$ cat src/rtl/dmem_arbiter_if.sv
// Signal bundle for dmem_arbiter: two requester ports plus the data-memory side.
interface dmem_arbiter_if;
  logic        req0_valid_i;
  logic        req0_ready_o;
  logic [31:0] req0_addr_i;
  logic [1:0]  req0_byte_en_i;
  logic        req0_wr_i;
  logic [31:0] req0_wr_data_i;
  logic        req0_zero_extnd_i;
  logic        rsp0_valid_o;
  logic        rsp0_err_o;
  logic [31:0] rsp0_rd_data_o;

  logic        req1_valid_i;
  logic        req1_ready_o;
  logic [31:0] req1_addr_i;
  logic [1:0]  req1_byte_en_i;
  logic        req1_wr_i;
  logic [31:0] req1_wr_data_i;
  logic        req1_zero_extnd_i;
  logic        rsp1_valid_o;
  logic        rsp1_err_o;
  logic [31:0] rsp1_rd_data_o;

  logic        dmem_req_o;
  logic [31:0] dmem_addr_o;
  logic [1:0]  dmem_byte_en_o;
  logic        dmem_wr_o;
  logic [31:0] dmem_wr_data_o;
  logic        dmem_zero_extnd_o;
  logic [31:0] dmem_rd_data_i;

  modport slave (
    input  req0_valid_i, req0_addr_i, req0_byte_en_i, req0_wr_i, req0_wr_data_i, req0_zero_extnd_i,
    output req0_ready_o, rsp0_valid_o, rsp0_err_o, rsp0_rd_data_o,
    input  req1_valid_i, req1_addr_i, req1_byte_en_i, req1_wr_i, req1_wr_data_i, req1_zero_extnd_i,
    output req1_ready_o, rsp1_valid_o, rsp1_err_o, rsp1_rd_data_o,
    output dmem_req_o, dmem_addr_o, dmem_byte_en_o, dmem_wr_o, dmem_wr_data_o, dmem_zero_extnd_o,
    input  dmem_rd_data_i
  );

  modport master (
    output req0_valid_i, req0_addr_i, req0_byte_en_i, req0_wr_i, req0_wr_data_i, req0_zero_extnd_i,
    input  req0_ready_o, rsp0_valid_o, rsp0_err_o, rsp0_rd_data_o,
    output req1_valid_i, req1_addr_i, req1_byte_en_i, req1_wr_i, req1_wr_data_i, req1_zero_extnd_i,
    input  req1_ready_o, rsp1_valid_o, rsp1_err_o, rsp1_rd_data_o,
    input  dmem_req_o, dmem_addr_o, dmem_byte_en_o, dmem_wr_o, dmem_wr_data_o, dmem_zero_extnd_o,
    output dmem_rd_data_i
  );
endinterface

$ cat src/rtl/dmem_arbiter.sv
// Round-robin two-port arbiter and access sequencer in front of the 4 KB data memory.
// Illegal accesses are answered with an error pulse and never reach the memory.
module dmem_arbiter #(
  parameter int DMEM_WORDS = 1024
) (
  input logic           clk,
  input logic           reset_n,
  dmem_arbiter_if.slave bus
);
  typedef enum logic [1:0] {IDLE, ISSUE, RESP, ERR} state_e;

  localparam logic [31:0] ADDR_LIMIT = 32'(4 * DMEM_WORDS);

  state_e      state_q, state_d;
  logic        last_grant_q, last_grant_d;
  logic        id_q, id_d;
  logic [1:0]  rsp_valid_q, rsp_valid_d;
  logic [1:0]  rsp_err_q, rsp_err_d;
  logic        dmem_req_q, dmem_req_d;
  logic [31:0] dmem_addr_q, dmem_addr_d;
  logic [1:0]  dmem_byte_en_q, dmem_byte_en_d;
  logic        dmem_wr_q, dmem_wr_d;
  logic [31:0] dmem_wr_data_q, dmem_wr_data_d;
  logic        dmem_zero_extnd_q, dmem_zero_extnd_d;

  logic [1:0]       req_valid;
  logic [1:0][31:0] req_addr;
  logic [1:0][31:0] req_wr_data;
  logic [1:0][1:0]  req_byte_en;
  logic [1:0]       req_wr;
  logic [1:0]       req_zero_extnd;

  assign req_valid      = {bus.req1_valid_i, bus.req0_valid_i};
  assign req_addr       = {bus.req1_addr_i, bus.req0_addr_i};
  assign req_wr_data    = {bus.req1_wr_data_i, bus.req0_wr_data_i};
  assign req_byte_en    = {bus.req1_byte_en_i, bus.req0_byte_en_i};
  assign req_wr         = {bus.req1_wr_i, bus.req0_wr_i};
  assign req_zero_extnd = {bus.req1_zero_extnd_i, bus.req0_zero_extnd_i};

  logic        grant_vld;
  logic        grant_id;
  logic        sel_legal;
  logic [31:0] sel_addr;
  logic [31:0] sel_wr_data;
  logic [1:0]  sel_byte_en;
  logic        sel_wr;
  logic        sel_zero_extnd;

  // On a tie the port that did not win last time takes the grant.
  always_comb begin
    grant_vld      = (state_q == IDLE) && (req_valid != 2'b00);
    grant_id       = (req_valid == 2'b11) ? ~last_grant_q : req_valid[1];
    sel_addr       = req_addr[grant_id];
    sel_wr_data    = req_wr_data[grant_id];
    sel_byte_en    = req_byte_en[grant_id];
    sel_wr         = req_wr[grant_id];
    sel_zero_extnd = req_zero_extnd[grant_id];
    sel_legal      = (sel_byte_en != 2'b10)
                  && !((sel_byte_en == 2'b01) && sel_addr[0])
                  && !((sel_byte_en == 2'b11) && (sel_addr[1:0] != 2'b00))
                  && (sel_addr < ADDR_LIMIT);
  end

  assign bus.req0_ready_o = reset_n && grant_vld && !grant_id;
  assign bus.req1_ready_o = reset_n && grant_vld && grant_id;

  always_comb begin
    state_d           = state_q;
    last_grant_d      = last_grant_q;
    id_d              = id_q;
    rsp_valid_d       = 2'b00;
    rsp_err_d         = 2'b00;
    dmem_req_d        = 1'b0;
    dmem_addr_d       = '0;
    dmem_byte_en_d    = '0;
    dmem_wr_d         = 1'b0;
    dmem_wr_data_d    = '0;
    dmem_zero_extnd_d = 1'b0;
    case (state_q)
      IDLE: begin
        if (grant_vld) begin
          id_d         = grant_id;
          last_grant_d = grant_id;
          if (sel_legal) begin
            state_d           = ISSUE;
            dmem_req_d        = 1'b1;
            dmem_addr_d       = sel_addr;
            dmem_byte_en_d    = sel_byte_en;
            dmem_wr_d         = sel_wr;
            dmem_wr_data_d    = sel_wr_data;
            dmem_zero_extnd_d = sel_zero_extnd;
            rsp_valid_d[grant_id] = sel_wr;
          end else begin
            state_d               = ERR;
            rsp_valid_d[grant_id] = 1'b1;
            rsp_err_d[grant_id]   = 1'b1;
          end
        end
      end
      ISSUE: begin
        // Loads hold the request so the memory's output extraction sees stable controls.
        if (dmem_wr_q) begin
          state_d = IDLE;
        end else begin
          state_d           = RESP;
          dmem_req_d        = 1'b1;
          dmem_addr_d       = dmem_addr_q;
          dmem_byte_en_d    = dmem_byte_en_q;
          dmem_wr_data_d    = dmem_wr_data_q;
          dmem_zero_extnd_d = dmem_zero_extnd_q;
          rsp_valid_d[id_q] = 1'b1;
        end
      end
      RESP:    state_d = IDLE;
      ERR:     state_d = IDLE;
      default: state_d = IDLE;
    endcase
  end

  always_ff @(posedge clk or negedge reset_n) begin
    if (!reset_n) begin
      state_q           <= IDLE;
      last_grant_q      <= 1'b1;
      id_q              <= 1'b0;
      rsp_valid_q       <= 2'b00;
      rsp_err_q         <= 2'b00;
      dmem_req_q        <= 1'b0;
      dmem_addr_q       <= '0;
      dmem_byte_en_q    <= '0;
      dmem_wr_q         <= 1'b0;
      dmem_wr_data_q    <= '0;
      dmem_zero_extnd_q <= 1'b0;
    end else begin
      state_q           <= state_d;
      last_grant_q      <= last_grant_d;
      id_q              <= id_d;
      rsp_valid_q       <= rsp_valid_d;
      rsp_err_q         <= rsp_err_d;
      dmem_req_q        <= dmem_req_d;
      dmem_addr_q       <= dmem_addr_d;
      dmem_byte_en_q    <= dmem_byte_en_d;
      dmem_wr_q         <= dmem_wr_d;
      dmem_wr_data_q    <= dmem_wr_data_d;
      dmem_zero_extnd_q <= dmem_zero_extnd_d;
    end
  end

  // Load data arrives from memory in the RESP cycle itself, so it is passed through.
  logic [31:0] load_data;
  assign load_data = (state_q == RESP) ? bus.dmem_rd_data_i : '0;

  assign bus.rsp0_valid_o      = rsp_valid_q[0];
  assign bus.rsp0_err_o        = rsp_err_q[0];
  assign bus.rsp0_rd_data_o    = id_q ? '0 : load_data;
  assign bus.rsp1_valid_o      = rsp_valid_q[1];
  assign bus.rsp1_err_o        = rsp_err_q[1];
  assign bus.rsp1_rd_data_o    = id_q ? load_data : '0;
  assign bus.dmem_req_o        = dmem_req_q;
  assign bus.dmem_addr_o       = dmem_addr_q;
  assign bus.dmem_byte_en_o    = dmem_byte_en_q;
  assign bus.dmem_wr_o         = dmem_wr_q;
  assign bus.dmem_wr_data_o    = dmem_wr_data_q;
  assign bus.dmem_zero_extnd_o = dmem_zero_extnd_q;
endmodule

$ cat src/flat_wrapper.sv
// flat-port wrapper written by rule: the top's interface ports become plain ports
module dmem_arbiter_flat 
#(
  parameter int DMEM_WORDS = 1024
)
  (clk, reset_n, bus_req0_valid_i, bus_req0_addr_i, bus_req0_byte_en_i, bus_req0_wr_i, bus_req0_wr_data_i, bus_req0_zero_extnd_i, bus_req0_ready_o, bus_rsp0_valid_o, bus_rsp0_err_o, bus_rsp0_rd_data_o, bus_req1_valid_i, bus_req1_addr_i, bus_req1_byte_en_i, bus_req1_wr_i, bus_req1_wr_data_i, bus_req1_zero_extnd_i, bus_req1_ready_o, bus_rsp1_valid_o, bus_rsp1_err_o, bus_rsp1_rd_data_o, bus_dmem_req_o, bus_dmem_addr_o, bus_dmem_byte_en_o, bus_dmem_wr_o, bus_dmem_wr_data_o, bus_dmem_zero_extnd_o, bus_dmem_rd_data_i);
  dmem_arbiter_if bus_i ();
  input logic clk;
  input logic reset_n;
  input wire logic [$bits(bus_i.req0_valid_i)-1:0] bus_req0_valid_i;
  input wire logic [$bits(bus_i.req0_addr_i)-1:0] bus_req0_addr_i;
  input wire logic [$bits(bus_i.req0_byte_en_i)-1:0] bus_req0_byte_en_i;
  input wire logic [$bits(bus_i.req0_wr_i)-1:0] bus_req0_wr_i;
  input wire logic [$bits(bus_i.req0_wr_data_i)-1:0] bus_req0_wr_data_i;
  input wire logic [$bits(bus_i.req0_zero_extnd_i)-1:0] bus_req0_zero_extnd_i;
  output wire logic [$bits(bus_i.req0_ready_o)-1:0] bus_req0_ready_o;
  output wire logic [$bits(bus_i.rsp0_valid_o)-1:0] bus_rsp0_valid_o;
  output wire logic [$bits(bus_i.rsp0_err_o)-1:0] bus_rsp0_err_o;
  output wire logic [$bits(bus_i.rsp0_rd_data_o)-1:0] bus_rsp0_rd_data_o;
  input wire logic [$bits(bus_i.req1_valid_i)-1:0] bus_req1_valid_i;
  input wire logic [$bits(bus_i.req1_addr_i)-1:0] bus_req1_addr_i;
  input wire logic [$bits(bus_i.req1_byte_en_i)-1:0] bus_req1_byte_en_i;
  input wire logic [$bits(bus_i.req1_wr_i)-1:0] bus_req1_wr_i;
  input wire logic [$bits(bus_i.req1_wr_data_i)-1:0] bus_req1_wr_data_i;
  input wire logic [$bits(bus_i.req1_zero_extnd_i)-1:0] bus_req1_zero_extnd_i;
  output wire logic [$bits(bus_i.req1_ready_o)-1:0] bus_req1_ready_o;
  output wire logic [$bits(bus_i.rsp1_valid_o)-1:0] bus_rsp1_valid_o;
  output wire logic [$bits(bus_i.rsp1_err_o)-1:0] bus_rsp1_err_o;
  output wire logic [$bits(bus_i.rsp1_rd_data_o)-1:0] bus_rsp1_rd_data_o;
  output wire logic [$bits(bus_i.dmem_req_o)-1:0] bus_dmem_req_o;
  output wire logic [$bits(bus_i.dmem_addr_o)-1:0] bus_dmem_addr_o;
  output wire logic [$bits(bus_i.dmem_byte_en_o)-1:0] bus_dmem_byte_en_o;
  output wire logic [$bits(bus_i.dmem_wr_o)-1:0] bus_dmem_wr_o;
  output wire logic [$bits(bus_i.dmem_wr_data_o)-1:0] bus_dmem_wr_data_o;
  output wire logic [$bits(bus_i.dmem_zero_extnd_o)-1:0] bus_dmem_zero_extnd_o;
  input wire logic [$bits(bus_i.dmem_rd_data_i)-1:0] bus_dmem_rd_data_i;
  assign bus_i.req0_valid_i = bus_req0_valid_i;
  assign bus_i.req0_addr_i = bus_req0_addr_i;
  assign bus_i.req0_byte_en_i = bus_req0_byte_en_i;
  assign bus_i.req0_wr_i = bus_req0_wr_i;
  assign bus_i.req0_wr_data_i = bus_req0_wr_data_i;
  assign bus_i.req0_zero_extnd_i = bus_req0_zero_extnd_i;
  assign bus_req0_ready_o = bus_i.req0_ready_o;
  assign bus_rsp0_valid_o = bus_i.rsp0_valid_o;
  assign bus_rsp0_err_o = bus_i.rsp0_err_o;
  assign bus_rsp0_rd_data_o = bus_i.rsp0_rd_data_o;
  assign bus_i.req1_valid_i = bus_req1_valid_i;
  assign bus_i.req1_addr_i = bus_req1_addr_i;
  assign bus_i.req1_byte_en_i = bus_req1_byte_en_i;
  assign bus_i.req1_wr_i = bus_req1_wr_i;
  assign bus_i.req1_wr_data_i = bus_req1_wr_data_i;
  assign bus_i.req1_zero_extnd_i = bus_req1_zero_extnd_i;
  assign bus_req1_ready_o = bus_i.req1_ready_o;
  assign bus_rsp1_valid_o = bus_i.rsp1_valid_o;
  assign bus_rsp1_err_o = bus_i.rsp1_err_o;
  assign bus_rsp1_rd_data_o = bus_i.rsp1_rd_data_o;
  assign bus_dmem_req_o = bus_i.dmem_req_o;
  assign bus_dmem_addr_o = bus_i.dmem_addr_o;
  assign bus_dmem_byte_en_o = bus_i.dmem_byte_en_o;
  assign bus_dmem_wr_o = bus_i.dmem_wr_o;
  assign bus_dmem_wr_data_o = bus_i.dmem_wr_data_o;
  assign bus_dmem_zero_extnd_o = bus_i.dmem_zero_extnd_o;
  assign bus_i.dmem_rd_data_i = bus_dmem_rd_data_i;
  dmem_arbiter #(.DMEM_WORDS(DMEM_WORDS)) u_core (.clk(clk), .reset_n(reset_n), .bus(bus_i));
endmodule
$ cat config.mk
export PLATFORM = ihp-sg13g2
export DESIGN_NAME = dmem_arbiter_flat
export DESIGN_NICKNAME = d
export VERILOG_FILES = /design/src/rtl/dmem_arbiter_if.sv /design/src/rtl/dmem_arbiter.sv /design/src/flat_wrapper.sv
export SDC_FILE = /design/constraint.sdc
export NUM_CORES = 1
export LEC_CHECK = 0
export ABC_AREA = 1
export BUFFER_PORTS_ARGS = -buffer_cell sg13g2_buf_2
export CAP_MARGIN = 20
export CORE_MARGIN = 30
export CORE_UTILIZATION = 25
export DETAILED_ROUTE_END_ITERATION = 8
export PLACE_DENSITY_LB_ADDON = 0.25
export SETUP_SLACK_MARGIN = 0.3
export SLEW_MARGIN = 40
export SYNTH_ARGS = -nofsm -noshare
export SYNTH_HDL_FRONTEND = slang
export SYNTH_SLANG_ARGS = --single-unit
$ cat constraint.sdc
create_clock -name clk -period 1.5 [get_ports clk]
set_input_delay 0.15 -clock clk [delete_from_list [all_inputs] [get_ports clk]]
set_output_delay 0.15 -clock clk [all_outputs]
set_load 0.01 [all_outputs]
$ cat ihp-sg13g2_excerpts/config.mk
# Excerpt of ihp-sg13g2/config.mk
# The design's config.mk overrides what is set with ?=.
export DONT_USE_CELLS += \
sg13g2_lgcp_1 \
sg13g2_sighold \
sg13g2_slgcp_1 \
sg13g2_dfrbp_2
export CORE_MARGIN ?= 17.5
export PLACE_DENSITY ?= 0.65
export MIN_ROUTING_LAYER    ?= Metal2
export MAX_ROUTING_LAYER    ?= Metal5
$ cat ihp-sg13g2_excerpts/tech.lef
# Excerpt of ihp-sg13g2/lef/sg13g2_tech.lef
LAYER Metal2
  TYPE ROUTING ;
  DIRECTION VERTICAL ;
  PITCH 0.48 ;
  WIDTH 0.20 ;
END Metal2
LAYER Metal3
  TYPE ROUTING ;
  DIRECTION HORIZONTAL ;
  PITCH 0.42 ;
  WIDTH 0.20 ;
END Metal3
LAYER Metal4
  TYPE ROUTING ;
  DIRECTION VERTICAL ;
  PITCH 0.48 ;
  WIDTH 0.20 ;
END Metal4
LAYER Metal5
  TYPE ROUTING ;
  DIRECTION HORIZONTAL ;
  PITCH 0.42 ;
  WIDTH 0.20 ;
END Metal5
# Excerpt of ihp-sg13g2/lef/sg13g2_stdcell.lef
SITE CoreSite
  CLASS CORE ;
  SIZE 0.48 BY 3.78 ;
END CoreSite
$ cat ihp-sg13g2_excerpts/setRC.tcl
# Excerpt of ihp-sg13g2/setRC.tcl
# Resistance in kohm and capacitance in pF, per um of wire. Final timing uses extracted values instead.
set_layer_rc -layer Metal2 -resistance 2.53519E-03 -capacitance 1.69121E-04
set_layer_rc -layer Metal3 -resistance 1.54329E-03 -capacitance 1.82832E-04
set_layer_rc -layer Metal4 -resistance 6.31424E-04 -capacitance 1.66454E-04
set_layer_rc -layer Metal5 -resistance 6.84051E-04 -capacitance 8.57431E-05
set_wire_rc -signal -resistance 2.07259E-03 -capacitance 1.73072E-04
set_wire_rc -clock -resistance 2.48603E-03 -capacitance 1.44812E-04
$ cat ihp-sg13g2_excerpts/cells.lib
/* Excerpt of the cell library that the flow read, with its values unchanged. Cells: for some kinds
   of gate, the type with the most instances after synthesis of the first run. It also covers part
   of the worst setup path after layout of the first run. Some of that path's arcs have their delay
   table, in full. The other tables are samples, cut to their first index points. Everything else is
   left out. */
/* ihp-sg13g2/lib/sg13g2_stdcell_typ_1p20V_25C.lib */
library (sg13g2_stdcell_typ_1p20V_25C) {
  delay_model : table_lookup;
  capacitive_load_unit (1,pf);
  leakage_power_unit : "1pW";
  time_unit : "1ns";
  voltage_unit : "1V";
  nom_temperature : 25;
  nom_voltage : 1.2;
  operating_conditions (sg13g2_stdcell_typ_1p20V_25C) {
    process : 1;
    temperature : 25;
    voltage : 1.2;
  }
  power_lut_template (POWER_7x7ds1) {
    variable_1 : input_transition_time;
    variable_2 : total_output_net_capacitance;
  }
  lu_table_template (TIMING_DELAY_7x7ds1) {
    variable_1 : input_net_transition;
    variable_2 : total_output_net_capacitance;
  }
  power_lut_template (passive_POWER_7x1ds1) {
    variable_1 : input_transition_time;
  }
  cell (sg13g2_buf_1) {
    area : 7.2576;
    pin (X) {
      direction : "output";
      function : "A";
      max_capacitance : 0.3;
      timing () {
        related_pin : "A";
        timing_sense : positive_unate;
        timing_type : combinational;
        cell_rise (TIMING_DELAY_7x7ds1) {
          index_1 ("0.0186, 0.0966, 0.174, 0.3294, 0.6408, 1.263, 2.5074");
          index_2 ("0.001, 0.0234, 0.039, 0.0648, 0.108, 0.18, 0.3");
          values ( \
            "0.0497009, 0.115315, 0.158891, 0.230819, 0.350969, 0.551218, 0.884669", \
            "0.0829743, 0.149228, 0.192875, 0.26469, 0.385024, 0.585176, 0.91895", \
            "0.103788, 0.170779, 0.214343, 0.286279, 0.406452, 0.606907, 0.940268", \
            "0.132908, 0.202704, 0.246186, 0.317797, 0.437829, 0.63809, 0.971759", \
            "0.172056, 0.249008, 0.292117, 0.363637, 0.483223, 0.683356, 1.01661", \
            "0.224761, 0.315172, 0.358203, 0.429152, 0.5489, 0.747993, 1.08054", \
            "0.295565, 0.406667, 0.45348, 0.525325, 0.64542, 0.845755, 1.1786" \
          );
        }
      }
    }
    pin (A) {
      direction : "input";
      capacitance : 0.00226339;
    }
  }
  cell (sg13g2_dfrbpq_1) {
    area : 48.9888;
    cell_leakage_power : 510.516;
    pin (Q) {
      direction : "output";
      function : "IQ";
      max_capacitance : 0.3;
      timing () {
        related_pin : "CLK";
        timing_sense : non_unate;
        timing_type : rising_edge;
        cell_fall (TIMING_DELAY_7x7ds1) {
          index_1 ("0.0186, 0.0966, 0.174, 0.3294, 0.6408, 1.263, 2.5074");
          index_2 ("0.001, 0.0234, 0.039, 0.0648, 0.108, 0.18, 0.3");
          values ( \
            "0.154285, 0.209118, 0.243731, 0.300859, 0.396453, 0.555453, 0.820278", \
            "0.191894, 0.246853, 0.281603, 0.338701, 0.434144, 0.593605, 0.857955", \
            "0.217177, 0.272107, 0.306819, 0.363899, 0.459339, 0.618299, 0.883161", \
            "0.253708, 0.308658, 0.343414, 0.400468, 0.495945, 0.654813, 0.919667", \
            "0.304544, 0.359502, 0.394272, 0.451322, 0.546755, 0.705678, 0.97054", \
            "0.373717, 0.428682, 0.463415, 0.520528, 0.615938, 0.774976, 1.03977", \
            "0.460282, 0.51517, 0.549932, 0.607023, 0.702482, 0.861511, 1.12629" \
          );
        }
      }
    }
    pin (CLK) {
      direction : "input";
      capacitance : 0.00276968;
      internal_power () {
        rise_power (passive_POWER_7x1ds1) {
          index_1 ("0.0186, 0.0966, 0.174");
          values ( \
            "0.0110468, 0.0106605, 0.0106869" \
          );
        }
      }
    }
    pin (D) {
      direction : "input";
      capacitance : 0.00141962;
    }
    pin (RESET_B) {
      direction : "input";
      capacitance : 0.00508666;
    }
    ff (IQ,IQN) {
      clear : "RESET_B'";
      clocked_on : "CLK";
      next_state : "D";
    }
  }
  cell (sg13g2_inv_2) {
    area : 7.2576;
    pin (Y) {
      direction : "output";
      function : "!(A)";
      max_capacitance : 0.6;
      timing () {
        related_pin : "A";
        timing_sense : negative_unate;
        timing_type : combinational;
        cell_rise (TIMING_DELAY_7x7ds1) {
          index_1 ("0.0186, 0.0966, 0.174, 0.3294, 0.6408, 1.263, 2.5074");
          index_2 ("0.001, 0.0468, 0.078, 0.1296, 0.216, 0.36, 0.6");
          values ( \
            "0.0178818, 0.0843021, 0.127549, 0.198992, 0.318416, 0.517816, 0.849262", \
            "0.0336635, 0.126716, 0.171697, 0.243441, 0.362913, 0.562381, 0.893961", \
            "0.0413265, 0.160105, 0.210484, 0.285225, 0.40538, 0.604393, 0.936297", \
            "0.0504743, 0.212087, 0.275556, 0.362528, 0.490817, 0.692684, 1.02415", \
            "0.0607632, 0.287058, 0.372857, 0.486796, 0.641531, 0.862875, 1.20346", \
            "0.0707555, 0.383972, 0.507, 0.661913, 0.86813, 1.14253, 1.5285", \
            "0.0768273, 0.504002, 0.678295, 0.903117, 1.18919, 1.56176, 2.05379" \
          );
        }
      }
    }
    pin (A) {
      direction : "input";
      capacitance : 0.00567488;
    }
  }
  cell (sg13g2_nand2_1) {
    area : 7.2576;
    cell_leakage_power : 81.2456;
    pin (Y) {
      direction : "output";
      function : "!(A*B)";
      max_capacitance : 0.3;
      internal_power () {
        related_pin : "B";
        rise_power (POWER_7x7ds1) {
          index_1 ("0.0186, 0.0966, 0.174");
          index_2 ("0.001, 0.0234");
          values ( \
            "0.00191815, 0.00206323", \
            "0.00176814, 0.00192937", \
            "0.00188254, 0.00186873" \
          );
        }
      }
    }
    pin (A) {
      direction : "input";
      capacitance : 0.00288593;
    }
    pin (B) {
      direction : "input";
      capacitance : 0.00297812;
    }
  }
  cell (sg13g2_nor3_1) {
    area : 9.072;
    cell_leakage_power : 95.0841;
    pin (Y) {
      direction : "output";
      function : "!(A+B+C)";
      max_capacitance : 0.3;
    }
    pin (A) {
      direction : "input";
      capacitance : 0.00301098;
    }
    pin (B) {
      direction : "input";
      capacitance : 0.00302226;
    }
    pin (C) {
      direction : "input";
      capacitance : 0.00289876;
    }
  }
}
# == Word level (Yosys, flattened, before mapping) ==
# Cells that the tools add are included.
# word_totals
regBits,77
latch_bits,0
ram_bits,0
rom_bits,0
input_bits,172
out_inout_bits,139
elab_cells,97
memories,0
# classes
add_sub_neg,0
mul,0
div_mod_pow,0
order_cmp,5
n_eq_ne,9
shifts,0
mux,51
n_bitwise,2
n_reduce_logical,19
# op_table
cell,n
$mux W32,12
$pmux W32 S2,2
$lt A32 B13 Y1 const B,1
$mux W2,14
$mux W1,16
$logic_and A1 B1 Y1,11
$eq A2 B2 Y1 const B,4
$pmux W2 S2,2
$pmux W2 S3,1
$eq A2 B1 Y1 const B,2
$lt A1 B2 Y1 const B,2
$ne A2 B1 Y1 const B,2
$pmux W1 S2,2
$reduce_bool A2 Y1,2
$logic_not A1 Y1,3
$and A2 B2 Y2,1
$demux W1 S1,2
$ge A1 B1 Y1 const B,2
$logic_not A2 Y1,1
$ne A2 B2 Y1 const B,1
$reduce_and A2 Y1,1
$reduce_or A2 Y1,1
$not A1 Y1,1

# == Depth between registers and ports, before layout ==
# Gate-level depths: netlist of the first run.
# depth
ltp_word,13
depth_mapped,13
depth_no_buf,11

# == Least setup slack after synthesis of the first run ==
# Ideal clock, no wire load.
# synth_timing
kind,register to register
start,register u_core.last_grant_q
end,register u_core.dmem_byte_en_q[1] (netlist: u_core.bus.dmem_byte_en_o[1])
setup_time_ns,0.117
arrival_time_ns,1.013
required_ns,1.383
setup_slack_ns,0.370
stages_incl_launch_ff,14
cell_sequence,dfrbpq_1 > inv_2 > nand2_2 > nand2_2 > buf_8 > nor2_1 > nand3_1 > nand2_1 > nand2_2 > nor2_2 > buf_8 > buf_8 > nand2_1 > nand2_1
# synth_between
elab_chain_cells,13
elab_cells_between_ends,21
cone_classes,order compare: 1; eq/ne: 3; mux: 8; bitwise: 1; reduce/logical: 8
# synth_rtl
item,line_no,text
start: declaration,dmem_arbiter.sv:15,"logic last_grant_q, last_grant_d;"
start signal: assignment,dmem_arbiter.sv:135,last_grant_q <= last_grant_d;
$not A1 Y1 *,dmem_arbiter.sv:52,grant_id = (req_valid == 2'b11) ? ~last_grant_q : req_valid[1];
$mux W1 *,dmem_arbiter.sv:52,
branches (longest 8 deep; another with $lt A32 B13 Y1),--,
$mux W2 *,dmem_arbiter.sv:84,if (sel_legal) begin
$mux W2 *,dmem_arbiter.sv:81,if (grant_vld) begin
$pmux W2 S2 *,dmem_arbiter.sv:79,case (state_q)
end signal: assignment,dmem_arbiter.sv:141,dmem_byte_en_q <= dmem_byte_en_d;
end: declaration,dmem_arbiter.sv:21,"logic [1:0] dmem_byte_en_q, dmem_byte_en_d;"
# Every way passes the cells marked *. The select of a mux whose other input is x is not followed.
# A chain may end at the register's enable or synchronous reset.

# == Worst setup path after layout of the first run ==
# layout_timing
start,register u_core.last_grant_q
end,register u_core.last_grant_q
# layout_between
elab_chain_cells,2
# layout_rtl
item,line_no
$not A1 Y1,dmem_arbiter.sv:52
$mux W1,dmem_arbiter.sv:52
# No other way between the ends.

# == Cells and area after synthesis of the first run, for the excerpt's cell types ==
# synth_cells_by_type
cell_type,n,total_area_um2
nand2_1,168,1219.3
nor3_1,67,607.8
dfrbpq_1,57,2792.4
buf_1,44,319.3
inv_2,1,7.3
other types (15),153,1614.8
total,490,6560.8

# == Cell delays on the worst setup path of the routed design of the first run ==
# Extracted parasitics: loads include the wires, and delays are computed at the effective capacitance, not at the whole load.
# layout_launch
kind,register to register
launch_clk_at_ns,0.2854
# layout_path_arcs
cell_type,pins,edges,input_wire_delay_ns,in_slew_ns,load_cap_pF,arc_delay_ns
dfrbpq_1,CLK -> Q,rise -> fall,0.0000,0.0268,0.0062,0.1710
inv_2,A -> Y,fall -> rise,0.0000,0.0284,0.0094,0.0327
buf_1,A -> X,rise -> rise,0.0000,0.0274,0.0061,0.0684
buf_1,A -> X,rise -> rise,0.0001,0.0341,0.0035,0.0638
buf_1,A -> X,rise -> rise,0.0000,0.0248,0.0049,0.0638
buf_1,A -> X,rise -> rise,0.0000,0.0296,0.0041,0.0634
buf_1,A -> X,rise -> rise,0.0000,0.0266,0.0032,0.0596
buf_1,A -> X,rise -> rise,0.0000,0.0233,0.0097,0.0772
buf_1,A -> X,rise -> rise,0.0002,0.0481,0.0047,0.0732
buf_1,A -> X,rise -> rise,0.0000,0.0296,0.0041,0.0634
buf_1,A -> X,rise -> rise,0.0000,0.0266,0.0067,0.0698
buf_1,A -> X,rise -> rise,0.0001,0.0363,0.0054,0.0700
buf_1,A -> X,rise -> rise,0.0001,0.0316,0.0028,0.0607
buf_1,A -> X,rise -> rise,0.0000,0.0222,0.0060,0.0658
buf_1,A -> X,rise -> rise,0.0001,0.0335,0.0100,0.0824
buf_1,A -> X,rise -> rise,0.0002,0.0495,0.0076,0.0822
buf_2,A -> X,rise -> rise,0.0002,0.0405,0.0080,0.0772
a21oi_2,A1 -> Y,rise -> fall,0.0001,0.0285,0.0030,0.0440
# layout_path_end
arrival_time_ns,1.5755
required_ns,1.6685
setup_slack_ns,0.0930

==> results_tabular.tex, run 1 <==
\begin{tabular}{lr}
\hline
Metric & Value \\
\hline
\multicolumn{2}{l}{\textbf{Clock network}} \\
\quad Clock transition time at the flip-flop clock pins of the worst setup and hold paths & 30 ps \\
\quad Sinks on the clock net & 57 \\
\quad Source-to-sink clock delay at the later pin of the worst-skew pair & 290 ps \\
\quad Hold buffers post-CTS & 0 \\
\quad Bufs on Longest Clock Path & 2 \\
\quad H-Tree Level Count & 4 \\
\quad CTS root buffer & buf\_8 \\
\quad CTS tree & built \\
\quad Cts bufs inserted & 17 \\
\multicolumn{2}{l}{\textbf{Finish}} \\
\quad Leading cell type in the layout, fill and taps excluded & buf\_2 \\
\quad Diode insertion count for antenna repair & 0 \\
\quad P\&R area growth vs syn & 79.8\% \\
\quad Fillers & 1608 \\
\quad Share of cells above drive strength 1 & 0.543 \\
\quad Most frequent cells in the layout & 307 x buf\_2, 118 x nand2\_1, 60 x buf\_1 \\
\quad Net count of the finished layout & 1053 \\
\multicolumn{2}{l}{\textbf{Setup path}} \\
\quad Critical Path AT & 1580 ps \\
\quad CP Max Fanout & 2 \\
\quad Critical Path RT & 1670 ps \\
\quad Endpoint kind of the worst setup timing path & flop \\
\quad Critical Path Start Type & flop \\
\quad Worst setup path category & reg -> reg \\
\multicolumn{2}{l}{\textbf{Synth}} \\
\quad Area share of and/or/nand/nor cells after synthesis & 0.335 \\
\quad Yosys warning count & 1 \\
\quad Fraction of the yosys area taken by sequential cells & 0.426 \\
\quad Unique masters post-synth & 20 \\
\quad Cell taking the most area after synthesis & dfrbpq\_1 \\
\quad Top cell type's share of synthesized area & 0.426 \\
\quad Multiplexer share of the synthesized area & 0.119 \\
\quad Mean Syn Cell Area & 13.4 um\^{}2 \\
\quad Ranking of synthesized cells by area & dfrbpq\_1 43\%, nand2\_1 19\%, mux2\_1 12\% \\
\quad Cell area after technology mapping & 6560 um\^{}2 \\
\quad Synth Instances & 490 \\
\quad Share of the synthesized area in compound gates (AO/OA/AOI/OAI) & 0.0122 \\
\quad \#FFs+latches synth & 57 \\
\quad Dominant combinational cell family by area after synthesis & simple AND/OR/NAND/NOR gates \\
\quad Synthesized-area fraction occupied by xor and xnor cells & 0 \\
\multicolumn{2}{l}{\textbf{Detailed routing}} \\
\quad Wire length on Metal4 & 560 um \\
\quad Pre-Repair DR Iteration Count & 4 \\
\quad Post-DR wirelength/cell & 30.8 um \\
\quad Avg Vias per Cell & 4.93 \\
\quad Final routed DRC violation total & 0 \\
\quad Initial DRC Count & 221 \\
\quad Via count & 4370 \\
\quad Antenna violation net count after detailed routing & 0 \\
\quad Sum of Metal3 wire segment lengths after detailed routing & 12400 um \\
\quad DRT Wirelength & 27300 um \\
\quad Routed length on Metal2 & 14300 um \\
\multicolumn{2}{l}{\textbf{STA}} \\
\quad Clock tree skew after final layout & 8.82 ps \\
\quad Clock period minus final worst setup slack & 1410 ps \\
\quad Number of max-fanout violations in the final report & 1 \\
\quad Post-route fraction of the period consumed by the critical path & 0.938 \\
\quad Total negative slack & 0 ps \\
\quad Upper clock frequency limit & 711 MHz \\
\quad Final Setup Violations & 0 \\
\quad Fin. max-slew vios & 0 \\
\quad Number of hold violations in the final report & 0 \\
\quad Slew of the pin with the lowest slew margin & 233 ps \\
\quad Worst slew margin relative to its limit & 0.907 \\
\quad Unrepaired setup endpoints after global routing & yes \\
\multicolumn{2}{l}{\textbf{Outcome}} \\
\quad Outcome & finished with violations \\
\quad Violated checks & max-fanout violations \\
\multicolumn{2}{l}{\textbf{Global route}} \\
\quad Total gr overflow & 0 \\
\quad Global-route wire length before repair & 36000 um \\
\quad Via count of the first global-routing pass & 4527 \\
\quad Initial antenna violation count & 0 \\
\quad Total Routing Usage GR & 0.0690 \\
\quad Maximum number of pins on one net before global-route repair & 17 \\
\multicolumn{2}{l}{\textbf{Job}} \\
\quad Number of max-cap violations & 0 \\
\multicolumn{2}{l}{\textbf{Power and ir drop}} \\
\quad Lkg Pwr & 955 nW \\
\quad Power per Cell Area & 604 nW/um\^{}2 \\
\quad PnR Total Power & 7.12 mW \\
\quad Worst-case vdd ir drop & 6110 uV \\
\multicolumn{2}{l}{\textbf{Floorplanning}} \\
\quad Die Wd & 222 um \\
\quad Total Die Area & 49300 um\^{}2 \\
\quad Number of placement rows & 42 \\
\quad Number of tap cells inserted & 0 \\
\quad Number of top-level pins & 311 \\
\quad Initial core utilization & 0.255 \\
\quad Die extent in y & 222 um \\
\quad Core area & 25700 um\^{}2 \\
\multicolumn{2}{l}{\textbf{Placed design}} \\
\quad Count of input and output buffers & 290 \\
\quad Gpl congestion & 0.610 \\
\quad Total half-perimeter wirelength after legalization and detailed placement & 22500 um \\
\multicolumn{2}{l}{\textbf{Worst hold path}} \\
\quad Type of the worst min-delay path & in -> reg \\
\hline
\end{tabular}
==> state kept, by name, summed over array words and instances (netlist names) <==
register and cells:
u_core.last_grant_q 1, u_core.state_q 2, u_core.rsp_valid_q 2, u_core.bus.dmem_wr_o 1
u_core.rsp_err_q 2, u_core.bus.dmem_addr_o 12, u_core.bus.dmem_req_o 1, u_core.bus.dmem_byte_en_o 2
u_core.id_q 1, u_core.bus.dmem_wr_data_o 32, u_core.bus.dmem_zero_extnd_o 1
==> report_power, final <==
part / switching (mW) / internal [mW]
registers: 0.0321 / 2.21
logic: 1.35 / 1.32
clock network: 0.604 / 1.61
==> metal layers <==
layer   share of wire  track usage  vias up
Metal3           0.45        0.116       56
Metal2           0.52        0.164     1975
Metal4          0.020      0.00116        0
Metal5              0            0        -
Metal1              -            -     2339
==> path summary, 6_finish.rpt <==
kind                                                        from                                  endpoint  slack [ps]  depth (start not counted)
hold / removal                                     bus_req1_wr_i           u_core.rsp_valid_q[1]$_DFF_PN0_          70                          3
max in group asynchronous                                reset_n  u_core.bus.dmem_wr_data_o[4]$_DFFE_PN0P_         860                          3
setup reg to reg                 u_core.last_grant_q$_DFFE_PN1P_           u_core.last_grant_q$_DFFE_PN1P_          90                         17
hold reg to reg            u_core.bus.dmem_addr_o[8]$_DFFE_PN0P_     u_core.bus.dmem_addr_o[8]$_DFFE_PN0P_         290                          2
min in group asynchronous                                reset_n     u_core.bus.dmem_addr_o[2]$_DFFE_PN0P_         100                          1
setup / recovery                 u_core.last_grant_q$_DFFE_PN1P_           u_core.last_grant_q$_DFFE_PN1P_          90                         17
==> synthesized netlist by cell type <==
| cell | n |
|---|---|
| a21oi_1 | 4 |
| a21oi_2 | 1 |
| a22oi_1 | 1 |
| buf_1 | 44 |
| buf_2 | 2 |
| buf_8 | 4 |
| dfrbpq_1 | 57 |
| inv_1 | 48 |
| inv_2 | 1 |
| mux2_1 | 43 |
| nand2_1 | 168 |
| nand2_2 | 3 |
| nand2b_1 | 4 |
| nand3_1 | 5 |
| nor2_1 | 33 |
| nor2_2 | 1 |
| nor2b_1 | 1 |
| nor3_1 | 67 |
| o21ai_1 | 2 |
| tielo | 1 |
==> per-stage QoR <==
step           area (um^2)  cells  hold slack (ps)  worst slack, ps   util
4_1_cts              11000    865             65.4              230  0.427
5_1_grt              11800    886             61.2             6.78  0.459
3_3_place_gp          9370    808              282             93.9  0.365
3_5_place_dp          9370    808              284             81.2  0.365
6_report             11800    886             74.5             93.0  0.459
2_1_floorplan         6700    509              247              370      -
==> layout make-up <==
type,count,area (um^2),area share
Inverter,49,285,0.0241
Tie cell,20,145,0.0123
Timing Repair Buffer,403,4150,0.352
Sequential cell,57,2800,0.237
Clock inverter,7,38.1,0.00323
Multi-Input combinational cell,333,3630,0.308
Clock buffer,17,749,0.0635
==> critical path: stages (launching register included) <==
cell and delay [ps]:
dfrbpq_1 170, inv_2 30, buf_1 70, buf_1 60, buf_1 60, buf_1 60, buf_1 60, buf_1 80
buf_1 70, buf_1 60, buf_1 70, buf_1 70, buf_1 60, buf_1 70, buf_1 80, buf_1 80
buf_2 80, a21oi_2 40
==> logic make-up after synthesis <==
| family | after synthesis |
|---|---|
| buffers and inverters | 99 |
| other | 1 |
| AO/OA/AOI/OAI | 8 |
| flip-flops | 57 |
| AND/OR/NAND/NOR | 282 |
| multiplexers | 43 |
==> timing repair <==
| action | in CTS | in global routing |
|---|---|---|
| setup buffers | 33 | 21 |
| hold endpoints to repair | 0 | 0 |
| pin swaps | 9 | 8 |
| setup endpoints to repair | 107 | 115 |
| gates resized for setup | 108 | 94 |
No activity file was read; power rests on OpenSTA's default activity.
==> inputs of run 2 (changes only) <==
--- a/config.mk
+++ b/config.mk
@@ -10,9 +10,10 @@
 export CAP_MARGIN = 20
 export CORE_MARGIN = 30
 export CORE_UTILIZATION = 25
+export CTS_BUF_LIST = sg13g2_buf_4 sg13g2_buf_8
 export DETAILED_ROUTE_END_ITERATION = 8
 export PLACE_DENSITY_LB_ADDON = 0.25
-export SETUP_SLACK_MARGIN = 0.3
+export SETUP_SLACK_MARGIN = 0.02
 export SLEW_MARGIN = 40
 export SYNTH_ARGS = -nofsm -noshare
 export SYNTH_HDL_FRONTEND = slang
==> results_tabular.tex, run 2 (synthesis gave the netlist of run 1 again) <==
\begin{tabular}{lr}
\hline
Metric & Value \\
\hline
\multicolumn{2}{l}{\textbf{Floorplanning}} \\
\quad Core area & 25700 um\^{}2 (unchanged) \\
\quad Total Die Area & 49300 um\^{}2 (unchanged) \\
\quad Die extent in y & 222 um (unchanged) \\
\quad Number of placement rows & 42 (unchanged) \\
\quad Number of top-level pins & 311 (unchanged) \\
\quad Number of tap cells inserted & 0 (unchanged) \\
\quad Initial core utilization & 0.255 (unchanged) \\
\quad Die Wd & 222 um (unchanged) \\
\multicolumn{2}{l}{\textbf{Clock network}} \\
\quad Source-to-sink clock delay at the later pin of the worst-skew pair & 220 ps (-70 ps) \\
\quad Number of gates given a new drive strength after cts & 0 (-100\%) \\
\quad Clock transition time at the flip-flop clock pins of the worst setup and hold paths & 30 ps (about the same) \\
\quad Bufs on Longest Clock Path & 2 (unchanged) \\
\quad Hold buffers post-CTS & 0 (unchanged) \\
\quad CTS tree & built \\
\quad \# Post-CTS Setup Buffers & 0 (-100\%) \\
\quad Cts bufs inserted & 17 (unchanged) \\
\quad H-Tree Level Count & 4 (unchanged) \\
\quad CTS root buffer & buf\_8 \\
\quad Sinks on the clock net & 57 (unchanged) \\
\multicolumn{2}{l}{\textbf{Detailed routing}} \\
\quad DRT Wirelength & 25400 um (-7.2\%) \\
\quad Avg Vias per Cell & 4.93 (about the same) \\
\quad Via count & 4105 (-6.1\%) \\
\quad Initial DRC Count & 145 (-34\%) \\
\quad Pre-Repair DR Iteration Count & 6 (+2) \\
\quad Antenna violation net count after detailed routing & 0 (unchanged) \\
\quad Final routed DRC violation total & 0 (unchanged) \\
\quad Post-DR wirelength/cell & 30.5 um (-1.1\%) \\
\multicolumn{2}{l}{\textbf{Setup path}} \\
\quad Critical Path RT & 1600 ps (-70 ps) \\
\quad Endpoint kind of the worst setup timing path & flop \\
\quad Worst setup path category & reg -> reg \\
\quad Critical Path AT & 1470 ps (-110 ps) \\
\quad Critical Path Start Type & flop \\
\quad CP Max Fanout & 8 (+6) \\
\multicolumn{2}{l}{\textbf{Finish}} \\
\quad Most frequent cells in the layout & 296 x buf\_2, 168 x nand2\_1, 67 x nor3\_1 \\
\quad Register Area & 2790 um\^{}2 (-0.19\%) \\
\quad Area taken by multi-input logic gates & 3060 um\^{}2 (-16\%) \\
\quad P\&R area growth vs syn & 49.5\% \\
\quad Share of cells above drive strength 1 & 0.387 (-0.156) \\
\quad Number of flip-flops under the largest register name & 32 (unchanged) \\
\quad Diode insertion count for antenna repair & 0 (unchanged) \\
\quad Leading cell type in the layout, fill and taps excluded & buf\_2 \\
\quad Net count of the finished layout & 999 (-5.1\%) \\
\quad Fillers & 1717 (+6.8\%) \\
\multicolumn{2}{l}{\textbf{STA}} \\
\quad Upper clock frequency limit & 734 MHz (+3.2\%) \\
\quad Worst slew margin relative to its limit & 0.909 (+0.00177) \\
\quad Unrepaired setup endpoints after global routing & no \\
\quad Fin. max-slew vios & 0 (unchanged) \\
\quad Clock period minus final worst setup slack & 1360 ps (-43.9 ps) \\
\quad Number of hold violations in the final report & 0 (unchanged) \\
\quad Number of max-fanout violations in the final report & 1 (unchanged) \\
\quad Total negative slack & 0 ps (unchanged) \\
\quad Slew of the pin with the lowest slew margin & 228 ps (-4.44 ps) \\
\quad Final Setup Violations & 0 (unchanged) \\
\quad Post-route fraction of the period consumed by the critical path & 0.909 (-0.0293) \\
\quad Clock tree skew after final layout & 5.34 ps (-3.48 ps) \\
\multicolumn{2}{l}{\textbf{Power and ir drop}} \\
\quad Total net switching power & 1.48 mW (-25\%) \\
\quad PnR Total Power & 5.21 mW (-27\%) \\
\quad Switching share of power & 0.284 (+0.00596) \\
\quad Combinational fraction of design power & 0.321 (-0.053) \\
\quad Share of total power in sequential cells & 0.430 (+0.115) \\
\quad Worst-case vdd ir drop & 8890 uV (+46\%) \\
\quad Clock share of power & 0.249 (-0.061) \\
\quad Power per Cell Area & 531 nW/um\^{}2 (-12\%) \\
\quad Lkg Pwr & 1040 nW (+9.1\%) \\
\quad Internal Power & 3.73 mW (-27\%) \\
\multicolumn{2}{l}{\textbf{Worst hold path}} \\
\quad Type of the worst min-delay path & in -> reg \\
\multicolumn{2}{l}{\textbf{Global route}} \\
\quad Via count of the first global-routing pass & 4365 (-3.6\%) \\
\quad Total gr overflow & 0 (unchanged) \\
\quad Global-route wire length before repair & 34500 um (-4.1\%) \\
\quad Initial antenna violation count & 0 (unchanged) \\
\quad Maximum number of pins on one net before global-route repair & 17 (unchanged) \\
\quad Total Routing Usage GR & 0.0663 (-0.00276) \\
\multicolumn{2}{l}{\textbf{Job}} \\
\quad Number of max-cap violations & 0 (unchanged) \\
\multicolumn{2}{l}{\textbf{Placed design}} \\
\quad Count of input and output buffers & 290 (unchanged) \\
\quad Total half-perimeter wirelength after legalization and detailed placement & 22500 um (unchanged) \\
\quad Gpl congestion & 0.610 (unchanged) \\
\multicolumn{2}{l}{\textbf{Outcome}} \\
\quad Violated checks & max-fanout violations \\
\quad Outcome & finished with violations \\
\hline
\end{tabular}
run 2: changes by cell type in the layout (fill, tap and decap cells not counted), moves of 9 or more:
cell     change
nand2_1     +50
nor3_1      +50
nor3_2      -50
buf_1        -9
buf_16      -23
buf_2       -11
nand2_2     -50
run 2: cell type report:
type,instances,share of cell area
tie cells,20,0.0148
flip-flops and latches,57,0.285
repair buffers,349,0.316
inverters,49,0.0276
multi-input cells,333,0.312
clock buffers,17,0.0409
clock inverters,7,0.00388
run 2: critical path, cell delays in order, from the launching register on:
cell      delay (ps)
dfrbpq_1         180
inv_2             40
nand2_2           50
nand2_2          100
buf_1            110
nor2_1            60
nand3_1           90
nand2_1           60
nand2_2           90
nor2_2           120
buf_8            110
buf_1            120
nand2_1           70
nand2_1           40
run 2: through the flow:
| stage | cell area [um^2] | worst slack, ps | util | hold WS, ps | instances |
|---|---|---|---|---|---|
| floorplan | 6700 | 370 | - | 247 | 509 |
| global placement | 9370 | 93.9 | 0.365 | 282 | 808 |
| detailed placement | 9370 | 81.2 | 0.365 | 284 | 808 |
| CTS | 9810 | 84.9 | 0.382 | 136 | 832 |
| global route | 9810 | 23.3 | 0.382 | 147 | 832 |
| finish | 9810 | 137 | 0.382 | 148 | 832 |
run 2: power groups by stage:
stage,registers [mW],clock network (mW),logic (mW)
final,2.24,1.30,1.67
after global routing,2.25,1.41,1.84
after CTS,2.24,1.34,1.68
after detailed placement,2.26,0,1.68
after global placement,2.25,0,1.69
after floorplan,2.25,0,0.897
run 2: worst paths after layout:
| path | to | start | depth (start not counted) | slack (ps) |
|---|---|---|---|---|
| max reg2reg | u_core.bus.dmem_addr_o[0]$_DFFE_PN0P_ | u_core.last_grant_q$_DFFE_PN1P_ | 13 | 140 |
| min reg2reg | u_core.bus.dmem_wr_data_o[23]$_DFFE_PN0P_ | u_core.bus.dmem_wr_data_o[23]$_DFFE_PN0P_ | 2 | 290 |
| max | u_core.bus.dmem_addr_o[0]$_DFFE_PN0P_ | u_core.last_grant_q$_DFFE_PN1P_ | 13 | 140 |
| min in group asynchronous | u_core.bus.dmem_addr_o[2]$_DFFE_PN0P_ | reset_n | 1 | 160 |
| max in group asynchronous | u_core.bus.dmem_wr_data_o[4]$_DFFE_PN0P_ | reset_n | 3 | 810 |
| min | u_core.rsp_valid_q[1]$_DFF_PN0_ | bus_req1_wr_i | 3 | 150 |
run 2: per-layer routing:
| metal | share of wire | vias up | GRT usage | wire [um] |
|---|---|---|---|---|
| Metal5 | 0 | - | 0 | 0 |
| Metal4 | 0.010 | 0 | 0.000712 | 264 |
| Metal3 | 0.48 | 32 | 0.115 | 12200 |
| Metal2 | 0.51 | 1846 | 0.153 | 12900 |
| Metal1 | - | 2227 | - | - |
